### config.mk
export PLATFORM = ihp-sg13g2
export DESIGN_NAME = cotm32_csr_unit
export DESIGN_NICKNAME = d
export VERILOG_FILES = /design/src/rtl/cotm32_priv_pkg.sv /design/src/rtl/cotm32_csr_alu.sv /design/src/rtl/cotm32_csr_unit.sv
export SDC_FILE = /design/constraint.sdc
export NUM_CORES = 1
export LEC_CHECK = 0
export BUFFER_PORTS_ARGS = -buffer_cell sg13g2_buf_4
export CELL_PAD_IN_SITES_DETAIL_PLACEMENT = 1
export CELL_PAD_IN_SITES_GLOBAL_PLACEMENT = 1
export CORE_UTILIZATION = 48
export CTS_CLUSTER_SIZE = 4
export DETAILED_ROUTE_END_ITERATION = 12
export HOLD_SLACK_MARGIN = 0.05
export PLACE_DENSITY = 0.89
export SLEW_MARGIN = 30
export SYNTH_ARGS = -nofsm -noshare
export SYNTH_HDL_FRONTEND = slang
export SYNTH_SLANG_ARGS = --single-unit
### constraint.sdc
create_clock -name clk -period 8.2 [get_ports clk]
set_input_delay 1.23 -clock clk [delete_from_list [all_inputs] [get_ports clk]]
set_output_delay 1.23 -clock clk [all_outputs]
set_load 0.02 [all_outputs]
### src/rtl/cotm32_priv_pkg.sv
`default_nettype none
// ============================================================================
// Module      : cotm32_priv_pkg
// Description : Machine-mode privileged definitions shared by the COTM32 core:
//               XLEN, Zicsr operation and address encodings, trap causes.
// Revision    : 1.0 - initial release
// ============================================================================
package cotm32_priv_pkg;

   localparam int MXLEN = 32;

   // Implemented machine-mode CSR addresses
   typedef enum logic [11:0] {
      ZICSR_CSR_MTVEC    = 12'h305,
      ZICSR_CSR_MSCRATCH = 12'h340,
      ZICSR_CSR_MEPC     = 12'h341,
      ZICSR_CSR_MCAUSE   = 12'h342,
      ZICSR_CSR_MTVAL    = 12'h343
   } zicsr_csr_addr_t;

   // Zicsr operation, encoded as funct3[1:0]; 2'b00 never writes
   typedef enum logic [1:0] {
      ZICSR_CSR_OP_NONE = 2'b00,
      ZICSR_CSR_OP_RW   = 2'b01,
      ZICSR_CSR_OP_RS   = 2'b10,
      ZICSR_CSR_OP_RC   = 2'b11
   } zicsr_csr_op_t;

   // mcause encodings; bit MXLEN-1 marks an interrupt
   typedef enum logic [MXLEN-1:0] {
      CAUSE_INST_MISALIGNED = 32'h0000_0000,
      CAUSE_INST_ACCESS     = 32'h0000_0001,
      CAUSE_ILLEGAL_INST    = 32'h0000_0002,
      CAUSE_BREAKPOINT      = 32'h0000_0003,
      CAUSE_LOAD_MISALIGNED = 32'h0000_0004,
      CAUSE_LOAD_ACCESS     = 32'h0000_0005,
      CAUSE_STORE_MISALIGN  = 32'h0000_0006,
      CAUSE_STORE_ACCESS    = 32'h0000_0007,
      CAUSE_ECALL_M         = 32'h0000_000B,
      CAUSE_M_SOFT_INT      = 32'h8000_0003,
      CAUSE_M_TIMER_INT     = 32'h8000_0007,
      CAUSE_M_EXT_INT       = 32'h8000_000B
   } trap_cause_t;

   // Clears bits [1:0]: direct-mode mtvec, no compressed instructions
   localparam logic [MXLEN-1:0] c_align_mask = ~32'h0000_0003;

endpackage
`default_nettype wire

### src/rtl/cotm32_csr_alu.sv
`default_nettype none
// ============================================================================
// Module      : cotm32_csr_alu
// Description : Combinational Zicsr new-value function (RW / RS / RC).
// Revision    : 1.0 - initial release
// ============================================================================
module cotm32_csr_alu
   import cotm32_priv_pkg::*;
(
   input  logic [MXLEN-1:0] old_val,
   input  zicsr_csr_op_t    op,
   input  logic [MXLEN-1:0] wdata,
   output logic [MXLEN-1:0] new_val
);

   // Select the replacement value; unknown op leaves the CSR untouched
   always_comb begin
      new_val = old_val;
      case (op)
         ZICSR_CSR_OP_RW: new_val = wdata;
         ZICSR_CSR_OP_RS: new_val = old_val | wdata;
         ZICSR_CSR_OP_RC: new_val = old_val & ~wdata;
         default:         new_val = old_val;
      endcase
   end

endmodule
`default_nettype wire

### src/rtl/cotm32_csr_unit.sv
`default_nettype none
// ============================================================================
// Module      : cotm32_csr_unit
// Description : Machine-mode CSR file (mtvec, mepc, mcause, mtval and optional
//               mscratch) with trap entry / MRET redirect sequencer.
//               Define COTM32_CSR_MSCRATCH_EN to implement mscratch (0x340).
// Revision    : 1.0 - initial release
// ============================================================================
module cotm32_csr_unit
   import cotm32_priv_pkg::*;
#(
   parameter logic [MXLEN-1:0] RESET_MTVEC = 32'h0000_0000
) (
   input  logic              clk,
   input  logic              rst,
   input  logic              csr_en,
   input  zicsr_csr_op_t     csr_op,
   input  logic [11:0]       csr_addr,
   input  logic [MXLEN-1:0]  csr_wdata,
   input  logic              csr_wr_suppress,
   output logic [MXLEN-1:0]  csr_rdata,
   output logic              csr_illegal,
   input  logic              trap_req,
   input  trap_cause_t       trap_cause,
   input  logic [MXLEN-1:0]  trap_pc,
   input  logic [MXLEN-1:0]  trap_val,
   input  logic              mret,
   output logic              redirect_valid,
   output logic [MXLEN-1:0]  redirect_pc
);

   typedef enum logic [0:0] {
      IDLE     = 1'b0,
      REDIRECT = 1'b1
   } state_t;

   state_t           r_state;
   logic [MXLEN-1:0] r_mtvec;
   logic [MXLEN-1:0] r_mepc;
   logic [MXLEN-1:0] r_mcause;
   logic [MXLEN-1:0] r_mtval;
`ifdef COTM32_CSR_MSCRATCH_EN
   logic [MXLEN-1:0] r_mscratch;
`endif
   logic             r_redirect_valid;
   logic [MXLEN-1:0] r_redirect_pc;

   logic [MXLEN-1:0] w_rdata;
   logic             w_impl;
   logic [MXLEN-1:0] w_new;
   logic             w_write_op;
   logic             w_take_trap;
   logic             w_take_mret;
   logic             w_csr_we;

   // Address decode and pre-write read mux; unimplemented reads return 0
   always_comb begin
      w_rdata = '0;
      w_impl  = 1'b0;
      case (csr_addr)
         ZICSR_CSR_MTVEC:    begin w_rdata = r_mtvec;    w_impl = 1'b1; end
         ZICSR_CSR_MEPC:     begin w_rdata = r_mepc;     w_impl = 1'b1; end
         ZICSR_CSR_MCAUSE:   begin w_rdata = r_mcause;   w_impl = 1'b1; end
         ZICSR_CSR_MTVAL:    begin w_rdata = r_mtval;    w_impl = 1'b1; end
`ifdef COTM32_CSR_MSCRATCH_EN
         ZICSR_CSR_MSCRATCH: begin w_rdata = r_mscratch; w_impl = 1'b1; end
`endif
         default:            begin w_rdata = '0;         w_impl = 1'b0; end
      endcase
   end

   assign csr_rdata   = w_rdata;
   assign csr_illegal = csr_en & ~w_impl;

   cotm32_csr_alu u_alu (
      .old_val (w_rdata),
      .op      (csr_op),
      .wdata   (csr_wdata),
      .new_val (w_new)
   );

   // RW always writes; RS/RC with a zero source operand are pure reads
   assign w_write_op = (csr_op == ZICSR_CSR_OP_RW) ||
                       (((csr_op == ZICSR_CSR_OP_RS) || (csr_op == ZICSR_CSR_OP_RC)) &&
                        !csr_wr_suppress);

   // Priority trap > mret > CSR write, and nothing is accepted while flushing
   assign w_take_trap = (r_state == IDLE) && trap_req;
   assign w_take_mret = (r_state == IDLE) && mret && !trap_req;
   assign w_csr_we    = (r_state == IDLE) && csr_en && w_impl && w_write_op &&
                        !trap_req && !mret;

   // CSR storage: trap entry loads the exception state, otherwise software writes
   always_ff @(posedge clk or posedge rst) begin
      if (rst) begin
         r_mtvec    <= RESET_MTVEC & c_align_mask;
         r_mepc     <= '0;
         r_mcause   <= '0;
         r_mtval    <= '0;
`ifdef COTM32_CSR_MSCRATCH_EN
         r_mscratch <= '0;
`endif
      end else if (w_take_trap) begin
         r_mepc   <= trap_pc & c_align_mask;
         r_mcause <= trap_cause;
         r_mtval  <= trap_val;
      end else if (w_csr_we) begin
         case (csr_addr)
            ZICSR_CSR_MTVEC:    r_mtvec    <= w_new & c_align_mask;
            ZICSR_CSR_MEPC:     r_mepc     <= w_new & c_align_mask;
            ZICSR_CSR_MCAUSE:   r_mcause   <= w_new;
            ZICSR_CSR_MTVAL:    r_mtval    <= w_new;
`ifdef COTM32_CSR_MSCRATCH_EN
            ZICSR_CSR_MSCRATCH: r_mscratch <= w_new;
`endif
            default: ;
         endcase
      end
   end

   // Redirect sequencer: one-cycle registered pulse toward mtvec or mepc
   always_ff @(posedge clk or posedge rst) begin
      if (rst) begin
         r_state          <= IDLE;
         r_redirect_valid <= 1'b0;
         r_redirect_pc    <= '0;
      end else begin
         case (r_state)
            IDLE: begin
               r_redirect_valid <= 1'b0;
               if (w_take_trap) begin
                  r_redirect_pc    <= r_mtvec;
                  r_redirect_valid <= 1'b1;
                  r_state          <= REDIRECT;
               end else if (w_take_mret) begin
                  r_redirect_pc    <= r_mepc;
                  r_redirect_valid <= 1'b1;
                  r_state          <= REDIRECT;
               end
            end
            REDIRECT: begin
               r_redirect_valid <= 1'b0;
               r_state          <= IDLE;
            end
            default: begin
               r_redirect_valid <= 1'b0;
               r_state          <= IDLE;
            end
         endcase
      end
   end

   assign redirect_valid = r_redirect_valid;
   assign redirect_pc    = r_redirect_pc;

endmodule
`default_nettype wire

==> impl_metrics.toml, run 1 <==
[timing]
slew_violations = 0
finalSetupViolCount = 0
worst_hold_slack_ns = 0.286
final.min_clock_period_ns = 4.40
drv_fanout = 1
fin_worst_skew_ns = 0.00803
relSlewSlack = 0.764
worst_pin_slew_ns = 0.591
fin_tns_setup_ns = 0
rsz0062_at_grt = "false"
fmax_mhz = 227
finalHoldViolations = 0
fin_crit_sh = 0.537

[global_route]
antenna_found_initial = 0
track_usage = 0.145
grt_overflow = 0
first_global_vias = 11700
grt_max_degree = 17
grt_pass1_wl_um = 89800

[synth]
synthCells = 1287
synth.avg_cell_area_um2 = 14.3
synth_cell_type_count = 33
synth.area.top_cells = "dfrbpq_1, a221oi_1, a21oi_1"
synth_top_area_frac = 0.412
yosysMostFrequentCell = "dfrbpq_1"
syn_area_um2 = 18400
synth_seq_cells = 155
yosys_warnings = 1
ys.flop_type = "dfrbpq_1"
yosys.area.top_type = "dfrbpq_1"
yosys-top-cells-count = "dfrbpq_1, inv_1, nor2_1"
yosysSeqAreaShare = 0.412

[critical_path]
rr_endpoint = "r_mtvec[12]"
worst-path-max-fanout = 8
worstPathArrival_ns = 3.17
cp.required_ns = 6.97
cp-end-kind = "primary output"
cp-start-kind = "input port"
timing.rr.start = "redirect_valid"
r2r_cells = 8
r2r_slack_ns = 5.93
critPathKind = "in -> out"

[drt]
wl_metal2_um = 29100
vias = 11500
wl_metal3_um = 25700
wl_metal4_um = 4470
wl_per_cell_um = 37.4
firstDrtPassIters = 5
drtIter0Drc = 945
vias_per_cell = 7.23
antenna_left = 0
route.detailed.drc = 0
routed_wl_um = 59300

[cells_and_area]
insertedDiodeCount = 0
nNetsFinal = 1730
seq_area_um2 = 7590
drive_gt1_frac = 0.170
fillers = 2581
multi_input_area_um2 = 8620
area_delta_synth_final_pct = 23.8

[clock_tree]
cts_resized = 0
tritoncts = "done"
clkTransAtPathRegs_ns = 0.02
cts_hold_buf = 0
cts_root_buf = "buf_8"
numClockSinks = 155
clockBufferDepth = 3
clk_latency_ns = 0.37
numCtsBuffers = 49
h-tree-depth = 5
cts_setup_buffers = 0

[place]
io_buffers = 209
gp_congestion = 0.549
post-dp-hpwl_um = 45500

[hold_path]
hold_path_class = "reg -> reg"
worstHoldStart = "redirect_pc[29]"
hold_end = "redirect_pc[29]"
hold_depth = 2

[floorplan]
row_count = 51
coreArea_um2 = 37700
num_tap_cells = 0
dieHeight_um = 231
fp.dieArea_um2 = 53300
fp.dieW_um = 231
pin_count = 214
start_util = 0.489

[run_status]
violations = "fanout limit"
status = "complete, but fails checks"

[job]
maxCapViolCount = 0

[pwr]
vdd_drop_max_v = 0.00240
cellLeakagePower_nw = 912
p_per_area_nw_per_um2 = 102
## final cells by class
cell class,instances,area share
clock buffers,49,0.0659
clock inverters,5,0.00119
inverters,146,0.0348
tie cells,2,0.000636
flip-flops and latches,155,0.333
repair buffers,379,0.187
multi-input cells,849,0.378
## per-layer routing
layer,up-vias,track usage,part of all wire
Metal1,5270,-,-
Metal2,5551,0.362,0.49
Metal3,635,0.224,0.43
Metal4,10,0.0107,0.075
Metal5,-,0,0.0015
## power by group
part	total (mW)	internal [mW]	switching, mW
logic	0.303	0.133	0.171
clock network	0.858	0.580	0.277
registers	1.17	1.12	0.0462
total	2.33	1.84	0.494
## cells in the final DEF (no fill, tap or decap)
cell	instances
and3_1	1
nand2_2	1
dfrbpq_1	155
or2_1	3
and2_1	60
buf_8	33
nor4_1	1
mux2_1	46
and4_1	1
o21ai_1	110
buf_4	209
a21oi_1	123
nor2b_1	6
nor2b_2	2
or4_1	1
a221oi_1	90
nand2_1	49
a22oi_1	65
buf_16	16
inv_1	151
nand3_1	36
nor2_1	131
a21oi_2	1
nor2_2	1
nor4_2	4
nor3_2	1
nand2b_1	2
and3_2	1
nand4_1	68
tielo	2
buf_1	170
nor3_1	45
## registers in the layout, indices dropped and copies added (netlist names)
register	cells
redirect_pc	30
r_mtval	32
redirect_valid	1
r_mcause	32
r_mtvec	30
r_mepc	30
## how the worst max path moves through the flow
stage | start | to | slack [ns] | cells past startpoint
final | csr_addr[0] | csr_rdata[8] | 3.80 | 10
after global routing | csr_addr[0] | csr_rdata[8] | 3.66 | 10
after CTS | csr_addr[0] | csr_rdata[8] | 3.81 | 10
after detailed placement | csr_addr[0] | csr_rdata[8] | 3.82 | 10
after global placement | csr_addr[0] | csr_rdata[9] | 3.88 | 10
after floorplan | rst | r_mcause[0] | 4.12 | 1
## metrics by stage
step           cell area [um^2]  utilization  std cells  total power, mW  worst slack (ns)
2_1_floorplan             18400            -       1288             1.33              4.12
3_3_place_gp              21300        0.565       1531             1.46              3.88
3_5_place_dp              21300        0.565       1531             1.47              3.82
4_1_cts                   22800        0.606       1585             2.32              3.81
5_1_grt                   22800        0.606       1585             2.39              3.66
6_report                  22800        0.606       1585             2.33              3.80
## cell families (layout without fill, tap and decap cells)
group / count (synthesis) / in the layout / share of synthesized area
and+or+nand+nor: 414 / 414 / 0.198
AOI/OAI and AO/OA: 389 / 389 / 0.225
other: 1 / 2 / 0.000394
muxes: 46 / 46 / 0.0453
buffers and inverters: 282 / 579 / 0.120
DFF: 155 / 155 / 0.412
## worst max-delay path: stages
cell and delay, ns:
buf_4 0.09, buf_1 0.26, buf_1 0.30, buf_1 0.27
buf_1 0.25, mux2_1 0.16, nand4_1 0.13, o21ai_1 0.21
and2_1 0.17, buf_4 0.10
(Power assumes the default switching activity.)
==> inputs of run 2 (changes only) <==
- CORE_UTILIZATION: 48 -> 44
- PLACE_DENSITY: 0.89 -> 0.82
- clock period: 8.2 -> 4.5 ns (I/O delays scaled with it)
==> run 2 against run 1 <==
  * Via count fell by 3.2%
  * Register-to-register slack got worse by 3.8 ns
  * Clock skew fell by 0.0032 ns
  * The flow still finishes with violations (fanout limit)
  * Largest cell class unchanged
  * Critical path type unchanged
==> impl_metrics.toml, run 2 (synthesis gave the netlist of run 1 again) <==
[floorplan]
dieHeight_um = 240
fp.dieW_um = 240
fp.dieArea_um2 = 57400
row_count = 53
pin_count = 214
start_util = 0.451
coreArea_um2 = 40900
num_tap_cells = 0

[critical_path]
startpoint = "csr_addr[7]"
worst-path-max-fanout = 8
rr_endpoint = "r_mtvec[13]"
cp-end-kind = "primary output"
r2r_cells = 9
critPathKind = "in -> out"
worstPathArrival_ns = 2.47
crit_slowest_cell = "nor2_1"
critPathTopFamily = "simple AND/OR/NAND/NOR gates"
cp-start-kind = "input port"
cp.required_ns = 3.83
timing.rr.start = "redirect_valid"
slowest_delay_ns = 0.36
r2r_slack_ns = 2.17
cp_cell_sequence = "buf_4 > nor2_1 > nand2_2 > buf_1 > buf_1 > o21ai_1 > and2_1 > buf_4"
critPathBufInv = 4

[pwr]
p_int_mw = 3.35
combPwrFrac = 0.129
power.switching_mw = 0.875
power_mw = 4.22
p_seq_frac = 0.504
p_per_area_nw_per_um2 = 185
cellLeakagePower_nw = 1110
clkPwrFrac = 0.367
vdd_drop_max_v = 0.00395
swShare = 0.207

[clock_tree]
h-tree-depth = 5
clkTransAtPathRegs_ns = 0.02
cts_resized = 0
tritoncts = "done"
cts_root_buf = "buf_8"
numCtsBuffers = 49
clockBufferDepth = 3
cts_hold_buf = 0
cts_setup_buffers = 0
numClockSinks = 155
clk_latency_ns = 0.37

[place]
io_buffers = 209
post-dp-hpwl_um = 45500
dp.cells = 1536
gp_congestion = 0.545

[timing]
fmax_mhz = 318
fin_crit_sh = 0.698
slew_violations = 0
fin_worst_skew_ns = 0.00481
worst_pin_slew_ns = 0.573
finalSetupViolCount = 0
finalHoldViolations = 0
final.min_clock_period_ns = 3.14
relSlewSlack = 0.771
drv_fanout = 1
fin_tns_setup_ns = 0
rsz0062_at_grt = "false"

[run_status]
status = "complete, but fails checks"
violations = "fanout limit"

[global_route]
track_usage = 0.129
grt_max_degree = 17
grt_pass1_wl_um = 85700
first_global_vias = 11500
antenna_found_initial = 0
grt_overflow = 0

[drt]
vias = 11100
vias_per_cell = 6.98
antenna_left = 0
wl_per_cell_um = 35.9
drtIter0Drc = 783
routed_wl_um = 57100
route.detailed.drc = 0
firstDrtPassIters = 4

[hold_path]
worstHoldStart = "redirect_pc[10]"
hold_path_class = "reg -> reg"
hold_depth = 2
hold_end = "redirect_pc[10]"

[cells_and_area]
mostFrequentLayoutCells = "buf_4, buf_1, dfrbpq_1"
layout.cells.non_filler = 1590
nNetsFinal = 1735
drive_gt1_frac = 0.170
area_delta_synth_final_pct = 24.0
biggestRegsByFlops = "r_mcause: 32 flops, r_mtval: 32 flops"
insertedDiodeCount = 0
final_common_cell = "buf_4"

[job]
maxCapViolCount = 0
-- run 2: changes by cell type in the layout (fill, tap and decap cells not counted), sizes merged --
cell	previous run	this run
buf	428	433
-- run 2: stage by stage --
stage / area, um^2 / worst slack, ns / hold WS [ns] / utilization
final: 22900 / 1.36 / 0.289 / 0.559
after detailed placement: 21300 / 1.39 / 0.282 / 0.522
after global routing: 22900 / 1.22 / 0.305 / 0.559
after global placement: 21300 / 1.44 / 0.277 / 0.522
after floorplan: 18400 / 0.978 / 0.276 / -
after CTS: 22900 / 1.38 / 0.289 / 0.559
-- run 2: worst max-delay path by stage --
stage          cells after the start            end  slack (ns)
6_report                           8  csr_rdata[24]        1.36
5_1_grt                            8  csr_rdata[26]        1.22
4_1_cts                            8  csr_rdata[26]        1.38
3_5_place_dp                       8  csr_rdata[26]        1.39
3_3_place_gp                       8  csr_rdata[26]        1.44
2_1_floorplan                      1    r_mcause[0]        0.98
-- run 2: worst reg2reg max path, stage by stage, from the launching register on --
cell and delay, ns:
dfrbpq_1 0.20, nor2b_2 0.07, nand4_1 0.49, nor3_2 0.41, buf_1 0.24, buf_1 0.20, buf_1 0.20, buf_1 0.18
and2_1 0.12, a21oi_1 0.08
-- run 2: power by group through the flow --
stage	registers (mW)	clock network, mW	logic [mW]
floorplan	2.15	0	0.278
global placement	2.13	0	0.521
detailed placement	2.14	0	0.536
CTS	2.13	1.55	0.541
global route	2.14	1.61	0.590
finish	2.13	1.55	0.544
-- run 2: routing by layer --
metal | wire, um | GRT usage
Metal2 | 29500 | 0.327
Metal3 | 24600 | 0.199
Metal4 | 2850 | 0.00524
Metal5 | 24 | 0
-- run 2: area by class of cell --
cell class | instances | area, um^2
multi-input cells | 849 | 8620
inverters | 146 | 795
flip-flops and latches | 155 | 7590
fillers | 2842 | 18000
tie cells | 2 | 14.5
clock inverters | 5 | 27.2
repair buffers | 384 | 4310
clock buffers | 49 | 1500
==> inputs of run 3 (changes only) <==
- CORE_UTILIZATION: 44 -> 40
- PLACE_DENSITY: 0.82 -> 0.79
- clock period: 4.5 -> 2.8 ns (I/O delays scaled with it)
==> run 3 against run 2 <==
  * The run still ends with fanout limit unresolved
  * Via count fell by 1.2%
  * Critical endpoint is now csr_rdata[10]
  * Die area rose by 8.5%
  * Power is 61% higher
  * Worst hold slack lost 0.062 ns
==> impl_metrics.toml, run 3 (synthesis gave the netlist of run 1 again) <==
[run_status]
status = "complete, but fails checks"
violations = "fanout limit"

[global_route]
grt_overflow = 0
antenna_found_initial = 0
grt_pass1_wl_um = 86500
track_usage = 0.122
first_global_vias = 11500
grt_max_degree = 17

[critical_path]
timing.rr.start = "redirect_valid"
startpoint = "csr_addr[6]"
worstPathArrival_ns = 2.07
r2r_slack_ns = 0.81
critPathTopFamily = "simple AND/OR/NAND/NOR gates"
cp.required_ns = 2.38
r2r_cells = 8
critPathKind = "in -> out"
slowest_delay_ns = 0.48
cp-end-kind = "primary output"
rr_endpoint = "r_mtvec[13]"
critPathMostFrequentCell = "buf_4"
cp_cell_sequence = "buf_4 > nor2b_1 > buf_8 > buf_1 > a22oi_1 > o21ai_1 > and2_1 > buf_4"
cp-start-kind = "input port"
worst-path-max-fanout = 8
crit_slowest_cell = "nor2b_1"
critPathBufInv = 4

[drt]
wl_per_cell_um = 35.8
drtIter0Drc = 796
wl_metal3_um = 25100
route.detailed.drc = 0
firstDrtPassIters = 5
wl_metal2_um = 29300
wl_metal4_um = 3020
antenna_left = 0
vias = 11000
routed_wl_um = 57500
vias_per_cell = 6.83

[pwr]
power.switching_mw = 1.41
cellLeakagePower_nw = 1390
clkPwrFrac = 0.368
vdd_drop_max_v = 0.00682
swShare = 0.208
p_per_area_nw_per_um2 = 294
combPwrFrac = 0.130
p_seq_frac = 0.502
p_int_mw = 5.38
power_mw = 6.80

[place]
dp.cells = 1552
io_buffers = 209
post-dp-hpwl_um = 45700
pre_cts_slack_ns = 0.404
gp_congestion = 0.521
placed_area_um2 = 21500

[clock_tree]
cts_resized = 0
clockBufferDepth = 3
tritoncts = "done"
clk_latency_ns = 0.38
cts_setup_buffers = 0
h-tree-depth = 5
numCtsBuffers = 49
numClockSinks = 155
cts_hold_buf = 0
cts_root_buf = "buf_8"
clkTransAtPathRegs_ns = 0.03

[floorplan]
pin_count = 214
coreArea_um2 = 45300
num_tap_cells = 0
fp.dieW_um = 250
row_count = 56
dieHeight_um = 250
fp.dieArea_um2 = 62300
start_util = 0.407

[timing]
drv_fanout = 1
finalSetupViolCount = 0
slew_violations = 0
fmax_mhz = 402
fin_tns_setup_ns = 0
fin_worst_skew_ns = 0.0177
fin_crit_sh = 0.888
worst_pin_slew_ns = 0.587
setup_slack_ns = 0.313
rsz0062_at_grt = "false"
finalHoldViolations = 0
relSlewSlack = 0.766
final.min_clock_period_ns = 2.49

[hold_path]
worstHoldStart = "trap_val[30]"
hold_depth = 3
hold_end = "r_mtval[30]"
hold_path_class = "in -> reg"

[cells_and_area]
fin_area_um2 = 23100
insertedDiodeCount = 0
mostFrequentLayoutCells = "buf_4, buf_1, dfrbpq_1"
area_delta_synth_final_pct = 25.2
biggestRegsByFlops = "r_mcause: 32 flops, r_mtval: 32 flops"
final_common_cell = "buf_4"
nNetsFinal = 1751
layout.cells.non_filler = 1606
drive_gt1_frac = 0.184

[job]
maxCapViolCount = 0
==> run 3: cell types whose count changed in the layout (fill, tap and decap cells not counted) <==
cell	previous run	this run
buf_1	173	166
buf_2	2	19
buf_4	209	212
buf_8	33	36
inv_1	151	150
inv_2	0	1
==> run 3: worst max-delay path by stage <==
| stage | slack (ns) | cells past startpoint | end |
|---|---|---|---|
| floorplan | 0.83 | 1 | r_mcause[0] |
| global placement | 0.43 | 8 | csr_rdata[10] |
| detailed placement | 0.40 | 8 | csr_rdata[10] |
| CTS | 0.40 | 8 | csr_rdata[10] |
| global route | 0.22 | 8 | csr_rdata[10] |
| finish | 0.31 | 8 | csr_rdata[10] |
==> run 3: cell type report <==
class | count | area (um^2)
multi-input cells | 849 | 8620
flip-flops and latches | 155 | 7590
fillers | 3152 | 22200
repair buffers | 400 | 4530
clock inverters | 5 | 27.2
clock buffers | 49 | 1500
inverters | 146 | 797
tie cells | 2 | 14.5
==> run 3: per-layer routing <==
| layer | track usage | part of all wire |
|---|---|---|
| Metal3 | 0.189 | 0.44 |
| Metal2 | 0.301 | 0.51 |
| Metal5 | 0 | 0.0011 |
| Metal4 | 0.00789 | 0.052 |
==> run 3: worst min-delay path: stages <==
cell,delay [ns]
buf_4,0.06
nor2_1,0.06
a221oi_1,0.04
==> run 3: power groups by stage <==
| stage | Sequential (mW) | Combinational, mW | Clock [mW] |
|---|---|---|---|
| final | 3.41 | 0.883 | 2.50 |
| after global placement | 3.42 | 0.856 | 0 |
| after CTS | 3.41 | 0.881 | 2.49 |
| after global routing | 3.44 | 0.966 | 2.61 |
| after floorplan | 3.44 | 0.446 | 0 |
| after detailed placement | 3.43 | 0.874 | 0 |
==> run 3: metrics by stage <==
stage | util | hold slack, ns
6_report | 0.509 | 0.227
3_5_place_dp | 0.475 | 0.280
4_1_cts | 0.509 | 0.201
5_1_grt | 0.509 | 0.170
2_1_floorplan | - | 0.276
3_3_place_gp | 0.475 | 0.277
